The PDK used here is ASAP7 with modified .lib files: the timing, capacitance and power values were changed, while the .lef, .gds and wire RC files are unchanged. All results below are for the modified .lib, and differ from what the original PDK gives.

<file path="src/rtl/mult_engine_pkg.sv">
`default_nettype none
// ============================================================================
//  Module   : mult_engine_pkg
//  Purpose  : Shared constants for the iterative shift-add multiplier:
//             FSM state encoding, default operand width, step-counter width.
//  Revision : 1.0  initial release
// ============================================================================
package mult_engine_pkg;

    // FSM state encoding (2-bit)
    localparam logic [1:0] IDLE = 2'd0;
    localparam logic [1:0] RUN  = 2'd1;
    localparam logic [1:0] DONE = 2'd2;

    // Default operand width; the product is twice this
    localparam int DEFAULT_WIDTH = 8;

    // Step counter width for a given operand width (never below one bit)
    function automatic int cnt_width(input int w);
        return (w > 1) ? $clog2(w) : 1;
    endfunction

    localparam int CNT_W = cnt_width(DEFAULT_WIDTH);

endpackage
`default_nettype wire

</file>
<file path="src/rtl/shift_add_step.sv">
`default_nettype none
// ============================================================================
//  Module   : shift_add_step
//  Purpose  : One combinational shift-add iteration: conditionally add the
//             shifted multiplicand, shift multiplicand left and multiplier
//             right, and flag when the remaining multiplier bits are zero.
//  Revision : 1.0  initial release
// ============================================================================
module shift_add_step #(
    parameter int WIDTH = 8
) (
    input  logic [2*WIDTH-1:0] i_acc,
    input  logic [2*WIDTH-1:0] i_a,
    input  logic [WIDTH-1:0]   i_b,
    output logic [2*WIDTH-1:0] o_acc,
    output logic [2*WIDTH-1:0] o_a,
    output logic [WIDTH-1:0]   o_b,
    output logic               o_b_zero
);

    // Single partial-product step; b_zero looks at the post-shift multiplier
    always_comb begin
        o_acc    = i_b[0] ? (i_acc + i_a) : i_acc;
        o_a      = i_a << 1;
        o_b      = i_b >> 1;
        o_b_zero = (o_b == '0);
    end

endmodule
`default_nettype wire

</file>
<file path="src/rtl/mult_engine.sv">
`default_nettype none
// ============================================================================
//  Module   : mult_engine
//  Purpose  : Iterative shift-add unsigned multiplier, engine side of a
//             start/done handshake. engDone is a level held until the next
//             start; product is only updated on the completing edge.
//  Config   : MULT_EARLY_TERM_EN - finish as soon as the remaining multiplier
//             bits are all zero (latency = position of highest set bit of B,
//             minimum one cycle). Undefined: fixed WIDTH-cycle latency.
//  Revision : 1.0  initial release
// ============================================================================
module mult_engine
    import mult_engine_pkg::*;
#(
    parameter int WIDTH = DEFAULT_WIDTH
) (
    input  logic               clock,
    input  logic               reset,
    input  logic               EngStart,
    input  logic [WIDTH-1:0]   operandA,
    input  logic [WIDTH-1:0]   operandB,
    output logic               engDone,
    output logic               busy,
    output logic [2*WIDTH-1:0] product
);

    localparam int            CW       = cnt_width(WIDTH);
    localparam logic [CW-1:0] LAST_CNT = CW'(WIDTH - 1);
    localparam logic [CW-1:0] ONE_CNT  = CW'(1);
`ifdef MULT_EARLY_TERM_EN
    localparam logic          EARLY_TERM = 1'b1;
`else
    localparam logic          EARLY_TERM = 1'b0;
`endif

    logic [1:0]         state_q,   state_d;
    logic [2*WIDTH-1:0] a_reg_q,   a_reg_d;
    logic [WIDTH-1:0]   b_reg_q,   b_reg_d;
    logic [2*WIDTH-1:0] acc_q,     acc_d;
    logic [CW-1:0]      cnt_q,     cnt_d;
    logic [2*WIDTH-1:0] product_q, product_d;
    logic               done_q,    done_d;

    logic [2*WIDTH-1:0] step_acc;
    logic [2*WIDTH-1:0] step_a;
    logic [WIDTH-1:0]   step_b;
    logic               step_b_zero;
    logic               last_step;

    shift_add_step #(
        .WIDTH    (WIDTH)
    ) u_step (
        .i_acc    (acc_q),
        .i_a      (a_reg_q),
        .i_b      (b_reg_q),
        .o_acc    (step_acc),
        .o_a      (step_a),
        .o_b      (step_b),
        .o_b_zero (step_b_zero)
    );

    // Completion test: counter reaches the final step, or nothing left to add
    always_comb begin
        last_step = (cnt_q == LAST_CNT) || (EARLY_TERM && step_b_zero);
    end

    // Next-state logic; a start request overrides every state, including RUN
    always_comb begin
        state_d   = state_q;
        a_reg_d   = a_reg_q;
        b_reg_d   = b_reg_q;
        acc_d     = acc_q;
        cnt_d     = cnt_q;
        product_d = product_q;
        done_d    = done_q;

        if (EngStart) begin
            a_reg_d = {{WIDTH{1'b0}}, operandA};
            b_reg_d = operandB;
            acc_d   = '0;
            cnt_d   = '0;
            done_d  = 1'b0;
            state_d = RUN;
        end else begin
            case (state_q)
                IDLE: begin
                    done_d = 1'b0;
                end
                RUN: begin
                    acc_d   = step_acc;
                    a_reg_d = step_a;
                    b_reg_d = step_b;
                    cnt_d   = cnt_q + ONE_CNT;
                    if (last_step) begin
                        // Publish the sum including this step's partial product
                        product_d = step_acc;
                        done_d    = 1'b1;
                        state_d   = DONE;
                    end
                end
                DONE: begin
                    done_d = 1'b1;
                end
                default: begin
                    state_d = IDLE;
                    done_d  = 1'b0;
                end
            endcase
        end
    end

    // State and datapath registers, cleared asynchronously by reset
    always_ff @(posedge clock or negedge reset) begin
        if (!reset) begin
            state_q   <= IDLE;
            a_reg_q   <= '0;
            b_reg_q   <= '0;
            acc_q     <= '0;
            cnt_q     <= '0;
            product_q <= '0;
            done_q    <= 1'b0;
        end else begin
            state_q   <= state_d;
            a_reg_q   <= a_reg_d;
            b_reg_q   <= b_reg_d;
            acc_q     <= acc_d;
            cnt_q     <= cnt_d;
            product_q <= product_d;
            done_q    <= done_d;
        end
    end

    assign engDone = done_q;
    assign busy    = (state_q == RUN);
    assign product = product_q;

endmodule
`default_nettype wire

</file>
<file path="config.mk">
export PLATFORM = asap7
export DESIGN_NAME = mult_engine
export DESIGN_NICKNAME = d
export VERILOG_FILES = /design/src/rtl/mult_engine_pkg.sv /design/src/rtl/shift_add_step.sv /design/src/rtl/mult_engine.sv
export SDC_FILE = /design/constraint.sdc
export NUM_CORES = 1
export LEC_CHECK = 0
export ABC_AREA = 1
export BUFFER_PORTS_ARGS = -buffer_cell BUFx2_ASAP7_75t_R
export CAP_MARGIN = 20
export CORE_MARGIN = 2.5
export CORE_UTILIZATION = 40
export CORNER = WC
export DETAILED_ROUTE_END_ITERATION = 10
export SLEW_MARGIN = 20
export SYNTH_ARGS = -nofsm -noshare
export SYNTH_HDL_FRONTEND = slang
export SYNTH_SLANG_ARGS = --single-unit
export WC_NLDM_LIB_FILES = /design/modified/asap7sc7p5t_AO_RVT_SS_nldm_211120.lib /design/modified/asap7sc7p5t_INVBUF_RVT_SS_nldm_220122.lib /design/modified/asap7sc7p5t_OA_RVT_SS_nldm_211120.lib /design/modified/asap7sc7p5t_SIMPLE_RVT_SS_nldm_211120.lib /design/modified/asap7sc7p5t_SEQ_RVT_SS_nldm_220123.lib
</file>
<file path="constraint.sdc">
# times in ps, capacitances in fF
create_clock -name clock -period 400 [get_ports clock]
set_input_delay 40 -clock clock [delete_from_list [all_inputs] [get_ports clock]]
set_output_delay 40 -clock clock [all_outputs]
set_load 1 [all_outputs]
</file>
<file path="asap7_excerpts/config.mk">
# Excerpt of asap7/config.mk
# A value set with ?= is a default, which the design's own settings replace.
export DONT_USE_CELLS          = *x1p*_ASAP7* *xp*_ASAP7*
export DONT_USE_CELLS          += SDF* ICG*
export IO_PLACER_H             ?= M4
export IO_PLACER_V             ?= M5
export PLACE_DENSITY ?= 0.60
export MIN_ROUTING_LAYER       ?= M2
export MIN_CLK_ROUTING_LAYER   ?= M4
export MAX_ROUTING_LAYER       ?= M7
</file>
<file path="asap7_excerpts/tech.lef">
# Excerpt of asap7/lef/asap7_tech_1x_201209.lef
LAYER M1
  TYPE ROUTING ;
  DIRECTION VERTICAL ;
  PITCH 0.036 ;
  WIDTH 0.018 ;
END M1
LAYER M2
  TYPE ROUTING ;
  DIRECTION HORIZONTAL ;
  WIDTH 0.018 ;
  PITCH 0.045 0.036 ;
END M2
LAYER M3
  TYPE ROUTING ;
  DIRECTION VERTICAL ;
  PITCH 0.036 ;
  WIDTH 0.018 ;
END M3
LAYER M4
  TYPE ROUTING ;
  DIRECTION HORIZONTAL ;
  PITCH 0.048 ;
  WIDTH 0.024 ;
END M4
LAYER M5
  TYPE ROUTING ;
  DIRECTION VERTICAL ;
  PITCH 0.048 ;
  WIDTH 0.024 ;
END M5
LAYER M6
  TYPE ROUTING ;
  DIRECTION HORIZONTAL ;
  PITCH 0.064 ;
  WIDTH 0.032 ;
END M6
LAYER M7
  TYPE ROUTING ;
  DIRECTION VERTICAL ;
  PITCH 0.064 ;
  WIDTH 0.032 ;
  TYPE ROUTING ;
  DIRECTION VERTICAL ;
END M7
# Excerpt of asap7/lef/asap7sc7p5t_28_R_1x_220121a.lef
SITE asap7sc7p5t
  CLASS CORE ;
  SIZE 0.054 BY 0.270 ;
END asap7sc7p5t
</file>
<file path="asap7_excerpts/setRC.tcl">
# Excerpt of asap7/setRC.tcl
# kohm/um and fF/um, for estimates until the routed wires are extracted.
set_layer_rc -layer M2 -resistance 4.62311E-02 -capacitance 1.84542E-01
set_layer_rc -layer M3 -resistance 3.63251E-02 -capacitance 1.53955E-01
set_layer_rc -layer M4 -resistance 2.03083E-02 -capacitance 1.89434E-01
set_layer_rc -layer M5 -resistance 1.93005E-02 -capacitance 1.71593E-01
set_layer_rc -layer M6 -resistance 1.18619E-02 -capacitance 1.76146E-01
set_layer_rc -layer M7 -resistance 1.25311E-02 -capacitance 1.47030E-01
set_wire_rc -signal -resistance 3.23151E-02 -capacitance 1.73323E-01
set_wire_rc -clock -resistance 5.13971E-02 -capacitance 1.44549E-01
</file>
<file path="asap7_excerpts/modified/cells.lib">
/* modified .lib: these are not the original PDK's values */
/* Excerpt of the modified library that the flow read. It holds, for a selection of cell families,
   the type with the most instances after synthesis of the first run. It also covers part of the
   worst setup path after synthesis of the first run. Delay tables are given for some arcs of that
   path, cut to the rows and columns near its slews and loads. Where several tables fit an arc's
   edges, the slowest sets its delay; tables that set no delay on this path are left out. Further
   tables are examples, with their first few index points only. All files have the units and
   conditions of the first. Everything else is left out. */
/* /design/modified/asap7sc7p5t_AO_RVT_SS_nldm_211120.lib (modified) */
library (asap7sc7p5t_AO_RVT_SS_nldm_211120) {
  delay_model : table_lookup;
  capacitive_load_unit (1,ff);
  leakage_power_unit : "1pW";
  time_unit : "1ps";
  voltage_unit : "1V";
  nom_voltage : 0.63;
  lu_table_template (delay_template_7x7_x1) {
    variable_1 : input_net_transition;
    variable_2 : total_output_net_capacitance;
  }
  power_lut_template (power_template_7x7_x1) {
    variable_1 : input_transition_time;
    variable_2 : total_output_net_capacitance;
  }
  cell (AOI21x1_ASAP7_75t_R) {
    area : 0.11664;
    leakage_power () {
      value : 2315.23;
    }
    pin (Y) {
      direction : output;
      function : "(!A1 * !B) + (!A2 * !B)";
      max_capacitance : 23.04;
      timing () {
        related_pin : "A2";
        timing_sense : negative_unate;
        timing_type : combinational;
        cell_fall (delay_template_7x7_x1) {
          index_1 ("20, 40, 80");
          index_2 ("1.44, 2.88");
          values ( \
            "13.3442, 18.0646", \
            "16.6803, 21.9431", \
            "21.7764, 28.0996" \
          );
        }
      }
      internal_power () {
        related_pin : "B";
        when : "(!A1 * !A2)";
        rise_power (power_template_7x7_x1) {
          index_1 ("5, 10, 20");
          index_2 ("0.36, 0.72");
          values ( \
            "0.246802, 0.249824", \
            "0.242549, 0.244151", \
            "0.23764, 0.239218" \
          );
        }
      }
    }
    pin (A1) {
      direction : input;
      capacitance : 1.08092;
    }
    pin (A2) {
      direction : input;
      capacitance : 0.92962;
    }
    pin (B) {
      direction : input;
      capacitance : 1.11967;
    }
  }
}
/* /design/modified/asap7sc7p5t_INVBUF_RVT_SS_nldm_220122.lib (modified) */
library (asap7sc7p5t_INVBUF_RVT_SS_nldm_211120) {
  lu_table_template (delay_template_7x7_x1) {
    variable_1 : input_net_transition;
    variable_2 : total_output_net_capacitance;
  }
  cell (BUFx2_ASAP7_75t_R) {
    area : 0.0729;
    leakage_power () {
      value : 1320.13;
    }
    pin (Y) {
      direction : output;
      function : "A";
      max_capacitance : 92.16;
      timing () {
        related_pin : "A";
        timing_sense : positive_unate;
        timing_type : combinational;
        cell_rise (delay_template_7x7_x1) {
          index_1 ("5, 10, 20");
          index_2 ("1.44, 2.88");
          values ( \
            "26.6037, 32.3782", \
            "28.6716, 34.4719", \
            "32.5877, 38.3357" \
          );
        }
      }
    }
    pin (A) {
      direction : input;
      capacitance : 0.42546;
    }
  }
  cell (INVx1_ASAP7_75t_R) {
    area : 0.04374;
    leakage_power () {
      value : 586.941;
    }
    pin (Y) {
      direction : output;
      function : "!A";
      max_capacitance : 46.08;
      timing () {
        related_pin : "A";
        timing_sense : negative_unate;
        timing_type : combinational;
        cell_fall (delay_template_7x7_x1) {
          index_1 ("20, 40");
          index_2 ("0.72, 1.44, 2.88");
          values ( \
            "15.4527, 20.0253, 28.1401", \
            "20.837, 27.2989, 37.0321" \
          );
        }
      }
    }
    pin (A) {
      direction : input;
      capacitance : 0.457225;
    }
  }
}
/* /design/modified/asap7sc7p5t_OA_RVT_SS_nldm_211120.lib (modified) */
library (asap7sc7p5t_OA_RVT_SS_nldm_211120) {
  lu_table_template (delay_template_7x7_x1) {
    variable_1 : input_net_transition;
    variable_2 : total_output_net_capacitance;
  }
  cell (OAI21x1_ASAP7_75t_R) {
    area : 0.11664;
    leakage_power () {
      value : 1202.8;
    }
    pin (Y) {
      direction : output;
      function : "(!A1 * !A2) + (!B)";
      max_capacitance : 46.08;
    }
    pin (A1) {
      direction : input;
      capacitance : 1.16191;
    }
    pin (A2) {
      direction : input;
      capacitance : 0.988035;
    }
    pin (B) {
      direction : input;
      capacitance : 1.31934;
    }
  }
  cell (OAI22x1_ASAP7_75t_R) {
    area : 0.1458;
    pin (Y) {
      direction : output;
      function : "(!A1 * !A2) + (!B1 * !B2)";
      max_capacitance : 46.08;
      timing () {
        related_pin : "B1";
        timing_sense : negative_unate;
        timing_type : combinational;
        when : "(A1 * A2 * !B2)";
        cell_rise (delay_template_7x7_x1) {
          index_1 ("10, 20, 40");
          index_2 ("0.72, 1.44, 2.88");
          values ( \
            "15.6732, 19.5164, 27.1432", \
            "17.7772, 21.6185, 29.2957", \
            "21.4628, 25.731, 33.4622" \
          );
        }
      }
    }
    pin (A1) {
      direction : input;
      capacitance : 1.1146;
    }
    pin (A2) {
      direction : input;
      capacitance : 1.27101;
    }
    pin (B1) {
      direction : input;
      capacitance : 1.0172;
    }
    pin (B2) {
      direction : input;
      capacitance : 1.17347;
    }
  }
}
/* /design/modified/asap7sc7p5t_SIMPLE_RVT_SS_nldm_211120.lib (modified) */
library (asap7sc7p5t_SIMPLE_RVT_SS_nldm_211120) {
  lu_table_template (delay_template_7x7_x1) {
    variable_1 : input_net_transition;
    variable_2 : total_output_net_capacitance;
  }
  power_lut_template (power_template_7x7_x1) {
    variable_1 : input_transition_time;
    variable_2 : total_output_net_capacitance;
  }
  cell (AND2x2_ASAP7_75t_R) {
    area : 0.08748;
    leakage_power () {
      value : 2506.89;
    }
    pin (Y) {
      direction : output;
      function : "(A * B)";
      max_capacitance : 92.16;
      timing () {
        related_pin : "B";
        timing_sense : positive_unate;
        timing_type : combinational;
        cell_rise (delay_template_7x7_x1) {
          index_1 ("10, 20, 40");
          index_2 ("1.44, 2.88, 5.76");
          values ( \
            "20.7495, 24.727, 31.7131", \
            "23.0037, 26.9702, 33.9808", \
            "27.4081, 31.3585, 38.3537" \
          );
        }
      }
    }
    pin (A) {
      direction : input;
      capacitance : 0.501196;
    }
    pin (B) {
      direction : input;
      capacitance : 0.549235;
    }
  }
  cell (FAx1_ASAP7_75t_R) {
    area : 0.20412;
    pin (CON) {
      direction : output;
      function : "(!A * !B) + (!A * !CI) + (!B * !CI)";
      max_capacitance : 46.08;
      timing () {
        related_pin : "B";
        timing_sense : negative_unate;
        timing_type : combinational;
        when : "(!A * CI)";
        cell_rise (delay_template_7x7_x1) {
          index_1 ("20, 40, 80");
          index_2 ("0.72, 1.44, 2.88");
          values ( \
            "27.1587, 34.5287, 49.1125", \
            "31.777, 39.1426, 53.5225", \
            "40.4093, 48.8386, 63.1864" \
          );
        }
      }
    }
    pin (SN) {
      direction : output;
      function : "(A * B * !CI) + (A * !B * CI) + (!A * B * CI) + (!A * !B * !CI)";
      max_capacitance : 46.08;
    }
    pin (A) {
      direction : input;
      capacitance : 1.42921;
    }
    pin (B) {
      direction : input;
      capacitance : 1.5638;
    }
    pin (CI) {
      direction : input;
      capacitance : 1.18668;
    }
  }
  cell (MAJx2_ASAP7_75t_R) {
    area : 0.13122;
    leakage_power () {
      value : 1937.27;
    }
    pin (Y) {
      direction : output;
      function : "(A * B) + (A * C) + (B * C)";
      max_capacitance : 92.16;
    }
    pin (A) {
      direction : input;
      capacitance : 0.472498;
    }
    pin (B) {
      direction : input;
      capacitance : 0.889296;
    }
    pin (C) {
      direction : input;
      capacitance : 0.750228;
    }
  }
  cell (NAND2x1_ASAP7_75t_R) {
    area : 0.08748;
    leakage_power () {
      value : 1285.07;
    }
    pin (Y) {
      direction : output;
      function : "(!A) + (!B)";
      max_capacitance : 46.08;
      timing () {
        related_pin : "A";
        timing_sense : negative_unate;
        timing_type : combinational;
        cell_rise (delay_template_7x7_x1) {
          index_1 ("20, 40");
          index_2 ("0.72, 1.44, 2.88");
          values ( \
            "22.7609, 28.1353, 38.6757", \
            "30.293, 36.448, 47.1715" \
          );
        }
      }
    }
    pin (A) {
      direction : input;
      capacitance : 0.721421;
    }
    pin (B) {
      direction : input;
      capacitance : 0.721066;
    }
  }
  cell (NOR2x1_ASAP7_75t_R) {
    area : 0.08748;
    leakage_power () {
      value : 1731.24;
    }
    pin (Y) {
      direction : output;
      function : "(!A * !B)";
      max_capacitance : 46.08;
      timing () {
        related_pin : "A";
        timing_sense : negative_unate;
        timing_type : combinational;
        cell_rise (delay_template_7x7_x1) {
          index_1 ("5, 10, 20");
          index_2 ("0.72, 1.44");
          values ( \
            "12.6897, 16.9213", \
            "14.1749, 18.4379", \
            "16.746, 21.0408" \
          );
        }
      }
      internal_power () {
        related_pin : "B";
        rise_power (power_template_7x7_x1) {
          index_1 ("5, 10");
          index_2 ("0.72, 1.44");
          values ( \
            "0.243526, 0.24707", \
            "0.236996, 0.241248" \
          );
        }
      }
    }
    pin (A) {
      direction : input;
      capacitance : 0.78037;
    }
    pin (B) {
      direction : input;
      capacitance : 0.793193;
    }
  }
  cell (OR3x1_ASAP7_75t_R) {
    area : 0.08748;
    leakage_power () {
      value : 1033.5;
    }
    pin (Y) {
      direction : output;
      function : "(A) + (B) + (C)";
      max_capacitance : 46.08;
      timing () {
        related_pin : "A";
        timing_sense : positive_unate;
        timing_type : combinational;
        cell_rise (delay_template_7x7_x1) {
          index_1 ("5, 10");
          index_2 ("0.72, 1.44");
          values ( \
            "24.4485, 30.6422", \
            "26.6649, 32.8891" \
          );
        }
      }
    }
    pin (A) {
      direction : input;
      capacitance : 0.516228;
    }
    pin (B) {
      direction : input;
      capacitance : 0.480249;
    }
    pin (C) {
      direction : input;
      capacitance : 0.480739;
    }
  }
  cell (TIEHIx1_ASAP7_75t_R) {
    area : 0.04374;
    leakage_power () {
      value : 0.835105;
    }
    pin (H) {
      direction : output;
      function : "1";
    }
  }
  cell (XNOR2x1_ASAP7_75t_R) {
    area : 0.17496;
    leakage_power () {
      value : 3589.52;
    }
    pin (Y) {
      direction : output;
      function : "(A * B) + (!A * !B)";
      max_capacitance : 46.08;
    }
    pin (A) {
      direction : input;
      capacitance : 1.5742;
    }
    pin (B) {
      direction : input;
      capacitance : 1.58417;
    }
  }
  cell (XOR2x1_ASAP7_75t_R) {
    area : 0.17496;
    pin (Y) {
      direction : output;
      function : "(A * !B) + (!A * B)";
      max_capacitance : 46.08;
      timing () {
        related_pin : "A";
        timing_sense : positive_unate;
        timing_type : combinational;
        when : "!B";
        cell_rise (delay_template_7x7_x1) {
          index_1 ("5, 10, 20");
          index_2 ("0.72, 1.44");
          values ( \
            "19.0746, 22.9401", \
            "20.4567, 24.3205", \
            "23.224, 27.0419" \
          );
        }
      }
    }
    pin (A) {
      direction : input;
      capacitance : 1.59057;
    }
    pin (B) {
      direction : input;
      capacitance : 1.59926;
    }
  }
}
/* /design/modified/asap7sc7p5t_SEQ_RVT_SS_nldm_220123.lib (modified) */
library (asap7sc7p5t_SEQ_RVT_SS_nldm_220123) {
  lu_table_template (delay_template_7x7) {
    variable_1 : input_net_transition;
    variable_2 : total_output_net_capacitance;
  }
  power_lut_template (passive_power_template_7x1) {
    variable_1 : input_transition_time;
  }
  cell (DFFASRHQNx1_ASAP7_75t_R) {
    area : 0.37908;
    leakage_power () {
      value : 3924.3;
    }
    pin (QN) {
      direction : output;
      function : "IQN";
      max_capacitance : 46.08;
      timing () {
        related_pin : "CLK";
        timing_sense : non_unate;
        timing_type : rising_edge;
        cell_rise (delay_template_7x7) {
          index_1 ("5, 10");
          index_2 ("1.44, 2.88, 5.76");
          values ( \
            "101.086, 117.4, 144.4", \
            "103.332, 119.641, 146.641" \
          );
        }
      }
    }
    pin (CLK) {
      direction : input;
      capacitance : 0.360205;
      internal_power () {
        when : "(!D * !RESETN * !SETN * !QN)";
        rise_power (passive_power_template_7x1) {
          index_1 ("5, 10, 20");
          values ( \
            "0.373592, 0.370825, 0.366443" \
          );
        }
      }
    }
    pin (D) {
      direction : input;
      capacitance : 0.438083;
    }
    pin (RESETN) {
      direction : input;
      capacitance : 0.584341;
    }
    pin (SETN) {
      direction : input;
      capacitance : 0.85192;
    }
    ff (IQN,IQNN) {
      clear : "!SETN";
      clocked_on : "CLK";
      next_state : "!D";
      preset : "!RESETN";
    }
  }
}
</file>
Results with the modified .lib:
The excerpt's cells in the synthesized netlist of the first run
- instances and area (library cell ; count ; total area (um^2)):
    INVx1 ; 72 ; 3.149
    DFFASRHQNx1 ; 62 ; 23.503
    NOR2x1 ; 59 ; 5.161
    AOI21x1 ; 46 ; 5.365
    AND2x2 ; 18 ; 1.575
    OAI21x1 ; 15 ; 1.750
    NAND2x1 ; 14 ; 1.225
    XNOR2x1 ; 10 ; 1.750
    BUFx2 ; 9 ; 0.656
    OAI22x1 ; 8 ; 1.166
    XOR2x1 ; 5 ; 0.875
    OR3x1 ; 5 ; 0.437
    MAJx2 ; 2 ; 0.262
    FAx1 ; 1 ; 0.204
    TIEHIx1 ; 1 ; 0.044
    types not in the excerpt (20) ; 108 ; 12.510
    all cells ; 435 ; 59.632

Cell delays on the worst setup path before layout of the first run
No wires, ideal clock.
- path kind: register to register
- clock arrival at the launching flip-flop: 0.0 ps
- arcs (library cell ; pins ; edges ; slew at the input (ps) ; output load (fF) ; arc delay (ps) ; output arrival (ps)):
    DFFASRHQNx1 ; CLK -> QN ; rise -> rise ; 0.0 ; 2.05 ; 105.8 ; 105.8
    INVx2 ; A -> Y ; rise -> fall ; 61.0 ; 3.04 ; 32.3 ; 138.1
    FAx1 ; B -> CON ; fall -> rise ; 34.0 ; 0.46 ; 27.7 ; 165.7
    INVx1 ; A -> Y ; rise -> fall ; 39.2 ; 2.14 ; 31.7 ; 197.5
    NAND2x1 ; A -> Y ; fall -> rise ; 34.7 ; 1.34 ; 33.5 ; 230.9
    AOI21x1 ; A2 -> Y ; rise -> fall ; 38.2 ; 2.81 ; 21.3 ; 252.3
    NAND2x2 ; B -> Y ; fall -> rise ; 27.2 ; 1.62 ; 22.8 ; 275.1
    AND2x2 ; B -> Y ; rise -> rise ; 24.7 ; 1.59 ; 24.5 ; 299.6
    XOR2x1 ; A -> Y ; rise -> rise ; 13.8 ; 0.93 ; 22.6 ; 322.2
    AOI21x1 ; A2 -> Y ; rise -> fall ; 21.3 ; 2.00 ; 15.4 ; 337.6
    OAI22x1 ; B1 -> Y ; fall -> rise ; 21.6 ; 0.44 ; 16.5 ; 354.1
- data arrival time: 354.1 ps
- required time: 352.9 ps
- setup slack: -1.3 ps

Results with the modified .lib:
==> flow_summary.toml, run 1 <==
[logic_synthesis]
synthDistinctLibCells = 35
syn-mean-instance-area_um2 = 0.137
portion_of_the_post_synthesis_area_used_by_sequential_elements_pct = 39.4
synthesis.instances = 435
syn-cell-area_um2 = 59.6
yosysWarningCount = 1
ys_async_sr_fraction_pct = 100
synth_seq_cells = 62
postSynth.topFlopCell = "DFFASRHQNx1_ASAP7_75t_R"

[sta]
timing.final.ws_setup_ps = -2.28
timing.clock.skew_ps = 6.39
finalMaxSlewViolations = 0
hold_viol_final = 0
timing.final.crit_share_pct = 101
setup_total_negative_slack_ps = -2.28
tightest_slew_ps = 120
final.min_clock_period_ps = 402
maxSlewHeadroom_pct = 62.5
fmax_ghz = 2.49
grt_setup_unrepaired = "yes"
setup_viol = 1

[grt]
grt_util_all_layers_pct = 4.91
grt_first_pass_wirelength_mm = 1.90
gr-total-overflow = 0
grt_pass1_vias = 3962
pin_count_of_the_biggest_net_entering_global_routing = 36

[worst_setup_path]
nature_of_the_critical_path_startpoint = "flip-flop"
crit_slowest_cell = "DFFASRHQNx1_ASAP7_75t_R"
timing_worst_setup_path_type = "flip-flop to flip-flop"
path_cells = "NOR2x1, NOR2x1, NAND3x1, AOI21x1, NAND2x1, AOI21x1, NOR2x1, AOI21x1, OAI21x1"
path_max_fanout = 4
setup.worst_path.end_class = "flip-flop"
slowest_delay_ps = 140
crit_arrival_ps = 465
cp_data_required_time_ps = 463

[route]
detail_route.vias_per_cell = 5.87
routed-via-count = 4139
detailedRoute.firstIterationViolations = 56
number_of_nets_with_antenna_violations_after_detailed_routing = 0
drc = 0
drt-total-wl_mm = 1.17
wl_per_cell_um = 1.65
m3_length_um = 584
drt_pre_antenna_iters = 2
highest_signal_layer_in_the_routed_design = "M5"
detail_route.wirelength.m2_um = 462
m4_wirelength_um = 96

[floorplanning]
die-width_um = 17.2
initial_core_util_pct = 41.3
floorplan.rows = 44
fp.dieArea_um2 = 296
top_level_ports = 37
core_area_um2 = 144
die_h_um = 17.2

[min_path]
hold_path_class = "primary input to flip-flop"

[status]
run_status = "complete, but fails checks"
failed_checks = "negative setup slack"

[clock_tree]
clock_tree.buffer_depth = 2
cts-root-buf = "BUFx4_ASAP7_75t_R"
clock_pin_slew_reported_for_the_worst_setup_and_hold_paths_after_clock_tree_synthesis_ps = 32
htree_levels = 3
clock_tree_sinks = 62
clock_latency_ps = 98
clock_tree_from_tritoncts = "done"
cts-buffers-inserted = 9

[job]
drv.max_cap_violation_count = 0

[power]
seq_power_share_pct = 43.5
p_int_uw = 346
power_density_nw_per_um2 = 5940
p_leak_uw = 0.777
net_switching_power_figure_uw = 101
worst_ir_drop_vdd_v = 0.00208
p_clk_share_pct = 31.2
power.combinational.fraction_pct = 25.3
netSwitchingFraction_pct = 22.6
design_power_total_uw = 447

[finish]
share_of_the_core_filled_with_cells_in_the_final_layout_pct = 52.2
multi_input_area_um2 = 30.2
filler_cell_count = 780
antenna_cells_inserted = 0
final_layout_size_suffix_gt1_share_pct = 32.7
area.growth.synth_to_final_pct = 26.3
fin_area_um2 = 75.3
ff_latch_area_um2 = 23.5
num-nets-final = 632
layout.cells.non_filler = 705

[place]
post_dp_cell_area_um2 = 69.2
dp_hpwl_um = 888
place.detailed.instances = 639
gp_congestion = 0.551
buffer_ports.inserted = 36
sequential cells by signal, indices dropped and copies added, names as in the netlist:
signal and count:
state_q 2, a_reg_q 16, engDone 1, acc_q 16
b_reg_q 8, cnt_q 3, product 16
layer usage:
metal / track usage, % / up-vias
M6: 0 / 0
M4: 2.26 / 26
M2: 10.3 / 2307
M5: 1.17 / 0
M7: 0 / -
M1: - / 1654
M3: 10.0 / 152
cell type report:
cell class | instances | area share [%]
multi-input combinational | 269 | 40.2
timing repair buffer | 127 | 14.2
clock inverter | 1 | 0.0968
sequential | 62 | 31.2
clock buffer | 15 | 2.40
tie | 62 | 3.60
inverter | 81 | 4.96
tap | 88 | 3.41
cell usage after synthesis, drive strengths merged, types with 2 or more instances:
cell type,count,share of area (%)
AO21,28,4.2
BUF,22,3.7
NAND2,17,2.8
AND2,19,2.9
DFFASRHQN,62,39
AO32,2,0.39
OAI22,8,2.0
XNOR2,17,4.8
AOI21,46,9.0
AOI22,4,0.98
OR3,5,0.73
AND3,3,0.44
OAI21,15,2.9
MAJ,2,0.44
NOR2,64,9.9
XOR2,8,2.3
INV,81,6.2
AO22,24,5.3
OA21,3,0.51
kinds of logic after synthesis:
kind of cell	count (synthesis)	share of synthesized area (%)
AOI/OAI and AO/OA	132	25.7
xor gates and xnor gates	25	7.09
adders and majority gates	3	0.782
buffers and inverters	103	9.90
DFF	62	39.4
other	1	0.0733
and+or+nand+nor	109	17.0
through the flow:
step	setup WS (ps)	hold WS [ps]
final	-2.28	8.62
after global placement	1.77	65.2
after floorplan	6.21	5.82
after global routing	-22.6	3.20
after CTS	-4.06	0.742
after detailed placement	-2.82	65.2
cell usage in the layout (no fill, tap or decap), drive strengths merged, types with 2 or more instances in the layout:
master / Yosys / final
MAJ: 2 / 2
BUF: 22 / 142
AO21: 28 / 28
NOR2: 64 / 64
OAI21: 15 / 15
DFFASRHQN: 62 / 62
AOI22: 4 / 4
NAND2: 17 / 17
XOR2: 8 / 8
XNOR2: 17 / 17
OAI22: 8 / 8
AND3: 3 / 3
AO22: 24 / 24
AO32: 2 / 2
INV: 81 / 82
AND2: 19 / 19
AOI21: 46 / 46
OA21: 3 / 3
OR3: 5 / 5
TIEHI: 1 / 62
timing repair:
action,CTS,global route
hold buffers,30,7
setup endpoints to repair,8,20
gates cloned,0,0
pin swaps,3,23
setup buffers,5,6
endpoints found under the hold margin,52,7
resized for setup,1,3
critical path, delay by kind of cell, from the launching register on:
family	cells	cell delay, ps
DFF	1	140
and+or+nand+nor	5	153
AOI/OAI and AO/OA	4	75
path summary, 6_finish.rpt:
| path | start | cells past startpoint | to | slack [ps] |
|---|---|---|---|---|
| max | acc_q[3] | 9 | acc_q[14] | -2 |
| min | EngStart | 4 | state_q[0] | 9 |
| max reg2reg | acc_q[3] | 9 | acc_q[14] | -2 |
| min reg2reg | cnt_q[2] | 1 | cnt_q[2] | 92 |
| max in group asynchronous | reset | 7 | product[4] | 238 |
| min in group asynchronous | reset | 5 | product[5] | 30 |
power by group through the flow:
stage	clock, uW	combinational, uW	sequential [uW]
6_report	140	113	195
5_1_grt	147	119	195
4_1_cts	142	108	195
3_5_place_dp	0	101	200
3_3_place_gp	0	100	199
2_1_floorplan	0	79.2	199
(Power assumes the default switching activity.)
==> run 2, diff against run 1 <==
--- a/config.mk
+++ b/config.mk
@@ -8,10 +8,11 @@
 export ABC_AREA = 1
 export BUFFER_PORTS_ARGS = -buffer_cell BUFx2_ASAP7_75t_R
 export CAP_MARGIN = 20
-export CORE_MARGIN = 2.5
+export CORE_MARGIN = 1
 export CORE_UTILIZATION = 40
 export CORNER = WC
 export DETAILED_ROUTE_END_ITERATION = 10
+export SKIP_LAST_GASP = 1
 export SLEW_MARGIN = 20
 export SYNTH_ARGS = -nofsm -noshare
 export SYNTH_HDL_FRONTEND = slang
Results with the modified .lib:
==> flow_summary.toml, run 2 (synthesized netlist as in run 1, its figures left out) <==
[sta]
timing.final.crit_share_pct = 101
finalMaxSlewViolations = 0
timing.final.ws_setup_ps = -4.65
timing.clock.skew_ps = 6.60
grt_setup_unrepaired = "yes"
setup_total_negative_slack_ps = -4.69
final.min_clock_period_ps = 405
tightest_slew_ps = 178
hold_viol_final = 0
maxSlewHeadroom_pct = 44.4
fmax_ghz = 2.47
fin_worst_hold_slack_ps = 8.28
setup_viol = 2

[floorplanning]
fp.dieArea_um2 = 202
initial_core_util_pct = 41.3
core_area_um2 = 144
top_level_ports = 37
die-width_um = 14.2
floorplan.rows = 44
die_h_um = 14.2

[finish]
commonest_non_fill_non_tap_cells_in_the_layout = "BUFx2_ASAP7_75t_R, INVx1_ASAP7_75t_R, DFFASRHQNx1_ASAP7_75t_R, TIEHIx1_ASAP7_75t_R, NOR2x1_ASAP7_75t_R"
share_of_the_core_filled_with_cells_in_the_final_layout_pct = 52.1
final_layout_size_suffix_gt1_share_pct = 33.5
filler_cell_count = 783
mostFrequentLayoutCell = "BUFx2_ASAP7_75t_R"
antenna_cells_inserted = 0
area.growth.synth_to_final_pct = 26.1
fin_area_um2 = 75.2
num-nets-final = 630

[route]
drc = 0
routed-via-count = 4182
wl_per_cell_um = 1.60
m4_wirelength_um = 66
number_of_nets_with_antenna_violations_after_detailed_routing = 0
detail_route.vias_per_cell = 5.95
drt_pre_antenna_iters = 4
detailedRoute.firstIterationViolations = 51
m3_length_um = 588
drt-total-wl_mm = 1.12
detail_route.wirelength.m2_um = 439

[clock_tree]
clock_tree_from_tritoncts = "done"
htree_levels = 3
clock_pin_slew_reported_for_the_worst_setup_and_hold_paths_after_clock_tree_synthesis_ps = 31
clock_tree.buffer_depth = 2
cts-buffers-inserted = 9
clock_tree_sinks = 62
cts-root-buf = "BUFx4_ASAP7_75t_R"
clock_latency_ps = 97

[power]
power_density_nw_per_um2 = 5910
p_int_uw = 342
p_leak_uw = 0.774
netSwitchingFraction_pct = 22.9
seq_power_share_pct = 43.8
p_clk_share_pct = 30.9
worst_ir_drop_vdd_v = 0.00173
net_switching_power_figure_uw = 102
power.combinational.fraction_pct = 25.3

[place]
pre_cts_slack_ps = 0.685
dp_hpwl_um = 858
gp_congestion = 0.584
buffer_ports.inserted = 36
post_dp_cell_area_um2 = 69.4

[worst_setup_path]
crit_arrival_ps = 466
timing_worst_setup_path_type = "flip-flop to flip-flop"
setup.worst_path.end_class = "flip-flop"
path_max_fanout = 4
reg2reg_depth = 9
cp_data_required_time_ps = 461
nature_of_the_critical_path_startpoint = "flip-flop"

[job]
drv.max_cap_violation_count = 0

[grt]
grt_util_all_layers_pct = 7.38
grt_first_pass_wirelength_mm = 1.86
grt_pass1_vias = 4038
gr-total-overflow = 0
pin_count_of_the_biggest_net_entering_global_routing = 38

[status]
failed_checks = "negative setup slack"
run_status = "complete, but fails checks"

[min_path]
hold_path_class = "primary input to asynchronous set/reset pin"
## run 2: changes by cell type in the layout (fill, tap and decap cells not counted), moves of 2 or more
cell | previous run | this run
BUFx8_ASAP7_75t_R | 0 | 3
NOR2x1_ASAP7_75t_R | 59 | 56
NOR2x2_ASAP7_75t_R | 5 | 8
NAND2x1_ASAP7_75t_R | 13 | 11
NAND2x2_ASAP7_75t_R | 4 | 6
## run 2: through the flow
stage	cells	power, uW
floorplan	496	279
global placement	641	301
detailed placement	641	302
CTS	692	443
global route	703	458
finish	703	445
## run 2: per-layer routing
metal | track usage [%] | part of all wire (%) | up-vias
M4 | 2.19 | 5.9 | 25
M1 | - | - | 1654
M5 | 2.45 | 2.6 | 0
M6 | 0 | 0 | 0
M7 | 0 | 0 | -
M3 | 15.5 | 52 | 141
M2 | 15.7 | 39 | 2362
## run 2: cell type report
type | instances | area (um2) | share of cell area, %
clock buffers | 14 | 1.72 | 2.29
clock inverters | 2 | 0.146 | 0.194
inverters | 81 | 3.75 | 4.98
multi-input cells | 269 | 30.5 | 40.6
flip-flops and latches | 62 | 23.5 | 31.3
well taps | 88 | 2.57 | 3.41
tie cells | 62 | 2.71 | 3.61
repair buffers | 125 | 10.3 | 13.7
## run 2: critical path, stage by stage, from the launching register on
cell                     delay (ps)
DFFASRHQNx1_ASAP7_75t_R         123
BUFx6f_ASAP7_75t_R               47
XNOR2x1_ASAP7_75t_R              32
NOR2x2_ASAP7_75t_R               26
NAND2x2_ASAP7_75t_R              18
OAI21x1_ASAP7_75t_R              36
XNOR2x1_ASAP7_75t_R              35
AOI21x1_ASAP7_75t_R              17
NOR2x1_ASAP7_75t_R               16
AO21x2_ASAP7_75t_R               18
## run 2: repair_timing
action	CTS	global route
cloned	0	0
endpoints found under the setup margin	4	23
hold buffers	33	5
pin swaps	2	17
gates resized for setup	1	11
setup buffers	2	7
hold endpoints to repair	42	5
## run 2: path summary, 6_finish.rpt
kind	start	to	slack (ps)
worst min register to register	cnt_q[2]	cnt_q[2]	90
worst min-delay path	reset	product[8]	8
worst max register to register	acc_q[5]	product[7]	-5
min in group clock	operandA[5]	a_reg_q[5]	15
worst max-delay path	acc_q[5]	product[7]	-5
max in group asynchronous	reset	acc_q[1]	309
## run 2: power groups by stage
stage                     registers [uW]  clock network (uW)  logic, uW
after floorplan                      199                   0       79.2
after global placement               199                   0        102
after detailed placement             200                   0        102
after CTS                            195                 139        109
after global routing                 196                 144        118
final                                195                 137        113
==> run 3, diff against run 2 <==
--- a/config.mk
+++ b/config.mk
@@ -8,10 +8,11 @@
 export ABC_AREA = 1
 export BUFFER_PORTS_ARGS = -buffer_cell BUFx2_ASAP7_75t_R
 export CAP_MARGIN = 20
-export CORE_MARGIN = 1
 export CORE_UTILIZATION = 40
 export CORNER = WC
+export CTS_BUF_LIST = BUFx8_ASAP7_75t_R
 export DETAILED_ROUTE_END_ITERATION = 10
+export GPL_TIMING_DRIVEN = 0
 export SKIP_LAST_GASP = 1
 export SLEW_MARGIN = 20
 export SYNTH_ARGS = -nofsm -noshare
Results with the modified .lib:
==> flow_summary.toml, run 3 (synthesized netlist as in run 1, its figures left out) <==
[power]
design_power_total_uw = 460
p_leak_uw = 0.778
worst_ir_drop_vdd_v = 0.00184
power_density_nw_per_um2 = 6160

[clock_tree]
clock_tree.buffer_depth = 2
cts-buffers-inserted = 9
clock_latency_ps = 79
cts-root-buf = "BUFx8_ASAP7_75t_R"
clock_tree_sinks = 62
clock_pin_slew_reported_for_the_worst_setup_and_hold_paths_after_clock_tree_synthesis_ps = 21
htree_levels = 3
clock_tree_from_tritoncts = "done"

[route]
detail_route.vias_per_cell = 6.01
routed-via-count = 4102
number_of_nets_with_antenna_violations_after_detailed_routing = 0
drc = 0
drt_pre_antenna_iters = 3
detailedRoute.firstIterationViolations = 37
drt-total-wl_mm = 1.15
wl_per_cell_um = 1.68

[worst_setup_path]
nature_of_the_critical_path_startpoint = "flip-flop"
path_max_fanout = 4
cp_data_required_time_ps = 441
timing_worst_setup_path_type = "flip-flop to flip-flop"
crit_arrival_ps = 448
setup.worst_path.end_class = "flip-flop"

[sta]
setup_viol = 5
finalMaxSlewViolations = 0
timing.final.ws_setup_ps = -6.94
final.min_clock_period_ps = 407
tightest_slew_ps = 126
hold_viol_final = 0
fmax_ghz = 2.46
grt_setup_unrepaired = "yes"
setup_total_negative_slack_ps = -16.3
timing.clock.skew_ps = 3.34
maxSlewHeadroom_pct = 60.5
timing.final.crit_share_pct = 102

[finish]
area.growth.synth_to_final_pct = 25.1
mostFrequentLayoutCell = "INVx1_ASAP7_75t_R"
fin_area_um2 = 74.6
antenna_cells_inserted = 0
final_layout_size_suffix_gt1_share_pct = 30.4
commonest_non_fill_non_tap_cells_in_the_layout = "INVx1_ASAP7_75t_R, DFFASRHQNx1_ASAP7_75t_R, TIEHIx1_ASAP7_75t_R"
filler_cell_count = 789
layout.cells.non_filler = 683
num-nets-final = 611

[grt]
groute.layer.m3.usage_pct = 15.3
gr-usage-m4_pct = 2.23
grt_util_all_layers_pct = 7.52
grt.busiest_layer = "M2"
grt_first_pass_wirelength_mm = 1.87
pin_count_of_the_biggest_net_entering_global_routing = 33
grt_pass1_vias = 3942
grt_util_m2_pct = 16.9
gr-total-overflow = 0

[floorplanning]
die_h_um = 14.2
core_area_um2 = 144
top_level_ports = 37
fp.dieArea_um2 = 202
floorplan.rows = 44
die-width_um = 14.2
initial_core_util_pct = 41.3

[place]
place.detailed.instances = 622
post_dp_cell_area_um2 = 68.2
dp_hpwl_um = 868
buffer_ports.inserted = 36
pre_cts_slack_ps = -20.9
gp_congestion = 0.530

[status]
run_status = "complete, but fails checks"
failed_checks = "negative setup slack"

[job]
drv.max_cap_violation_count = 0

[min_path]
hold_path_class = "primary input to flip-flop"
## run 3: changes by cell type in the layout (fill, tap and decap cells not counted), moves of 3 or more
| cell | previous run | this run |
|---|---|---|
| BUFx2_ASAP7_75t_R | 74 | 59 |
| BUFx3_ASAP7_75t_R | 45 | 33 |
| BUFx4_ASAP7_75t_R | 9 | 1 |
| BUFx8_ASAP7_75t_R | 3 | 11 |
| INVx1_ASAP7_75t_R | 67 | 70 |
## run 3: critical path: stages (launching register included)
cell and delay [ps]:
DFFASRHQNx1_ASAP7_75t_R 125, NOR2x1_ASAP7_75t_R 45, BUFx6f_ASAP7_75t_R 40, OAI21x1_ASAP7_75t_R 16, AND2x2_ASAP7_75t_R 23, AOI21x1_ASAP7_75t_R 24, NAND2x1_ASAP7_75t_R 29, AOI21x1_ASAP7_75t_R 13
NOR2x1_ASAP7_75t_R 17, AOI21x1_ASAP7_75t_R 19, OAI21x1_ASAP7_75t_R 17
## run 3: final cells by class
| class | instances | area, um2 | area share, % |
|---|---|---|---|
| clock buffer | 11 | 1.92 | 2.58 |
| buffer | 22 | 2.29 | 3.07 |
| tie | 62 | 2.71 | 3.64 |
| tap | 88 | 2.57 | 3.44 |
| multi-input combinational | 269 | 30.4 | 40.8 |
| sequential | 62 | 23.5 | 31.5 |
| inverter | 81 | 3.75 | 5.02 |
| clock inverter | 4 | 0.190 | 0.254 |
| timing repair buffer | 84 | 7.25 | 9.71 |
## run 3: path summary, 6_finish.rpt
check,startpoint,end,slack [ps],cells past startpoint
worst max-delay path,acc_q[3],acc_q[14],-7,10
worst min-delay path,operandA[2],a_reg_q[2],7,3
min in group asynchronous,reset,a_reg_q[8],9,3
worst min register to register,cnt_q[2],cnt_q[2],93,1
worst max register to register,acc_q[3],acc_q[14],-7,10
max in group asynchronous,reset,b_reg_q[5],317,4
## run 3: where the power goes
part	switching, uW	total (uW)	internal (uW)
Sequential	6.21	195	189
Clock	45.4	154	109
Combinational	49.8	110	59.7
Total	101	460	358
## run 3: what timing repair did
action / CTS / global route
endpoints found under the setup margin: 21 / 27
hold endpoints to repair: 46 / 0
gates resized for setup: 0 / 12
pin swaps: 4 / 18
hold buffers: 17 / 0
setup buffers: 14 / 15
## run 3: layer usage
layer  vias up  share of wire [%]  routed length [um]
M1        1615                  -                   -
M2        2337                 42                 478
M3         124                 51                 579
M4          26                5.1                  58
M5           0                2.4                  28
M6           0                  0                   0
M7           -                  0                   0
## run 3: metrics by stage
step                      utilization [%]  hold WS [ps]
after floorplan                         -          5.82
after global placement               46.8          65.2
after detailed placement             47.2          66.0
after CTS                            50.5          4.04
after global routing                 51.7          2.12
final                                51.7          7.20
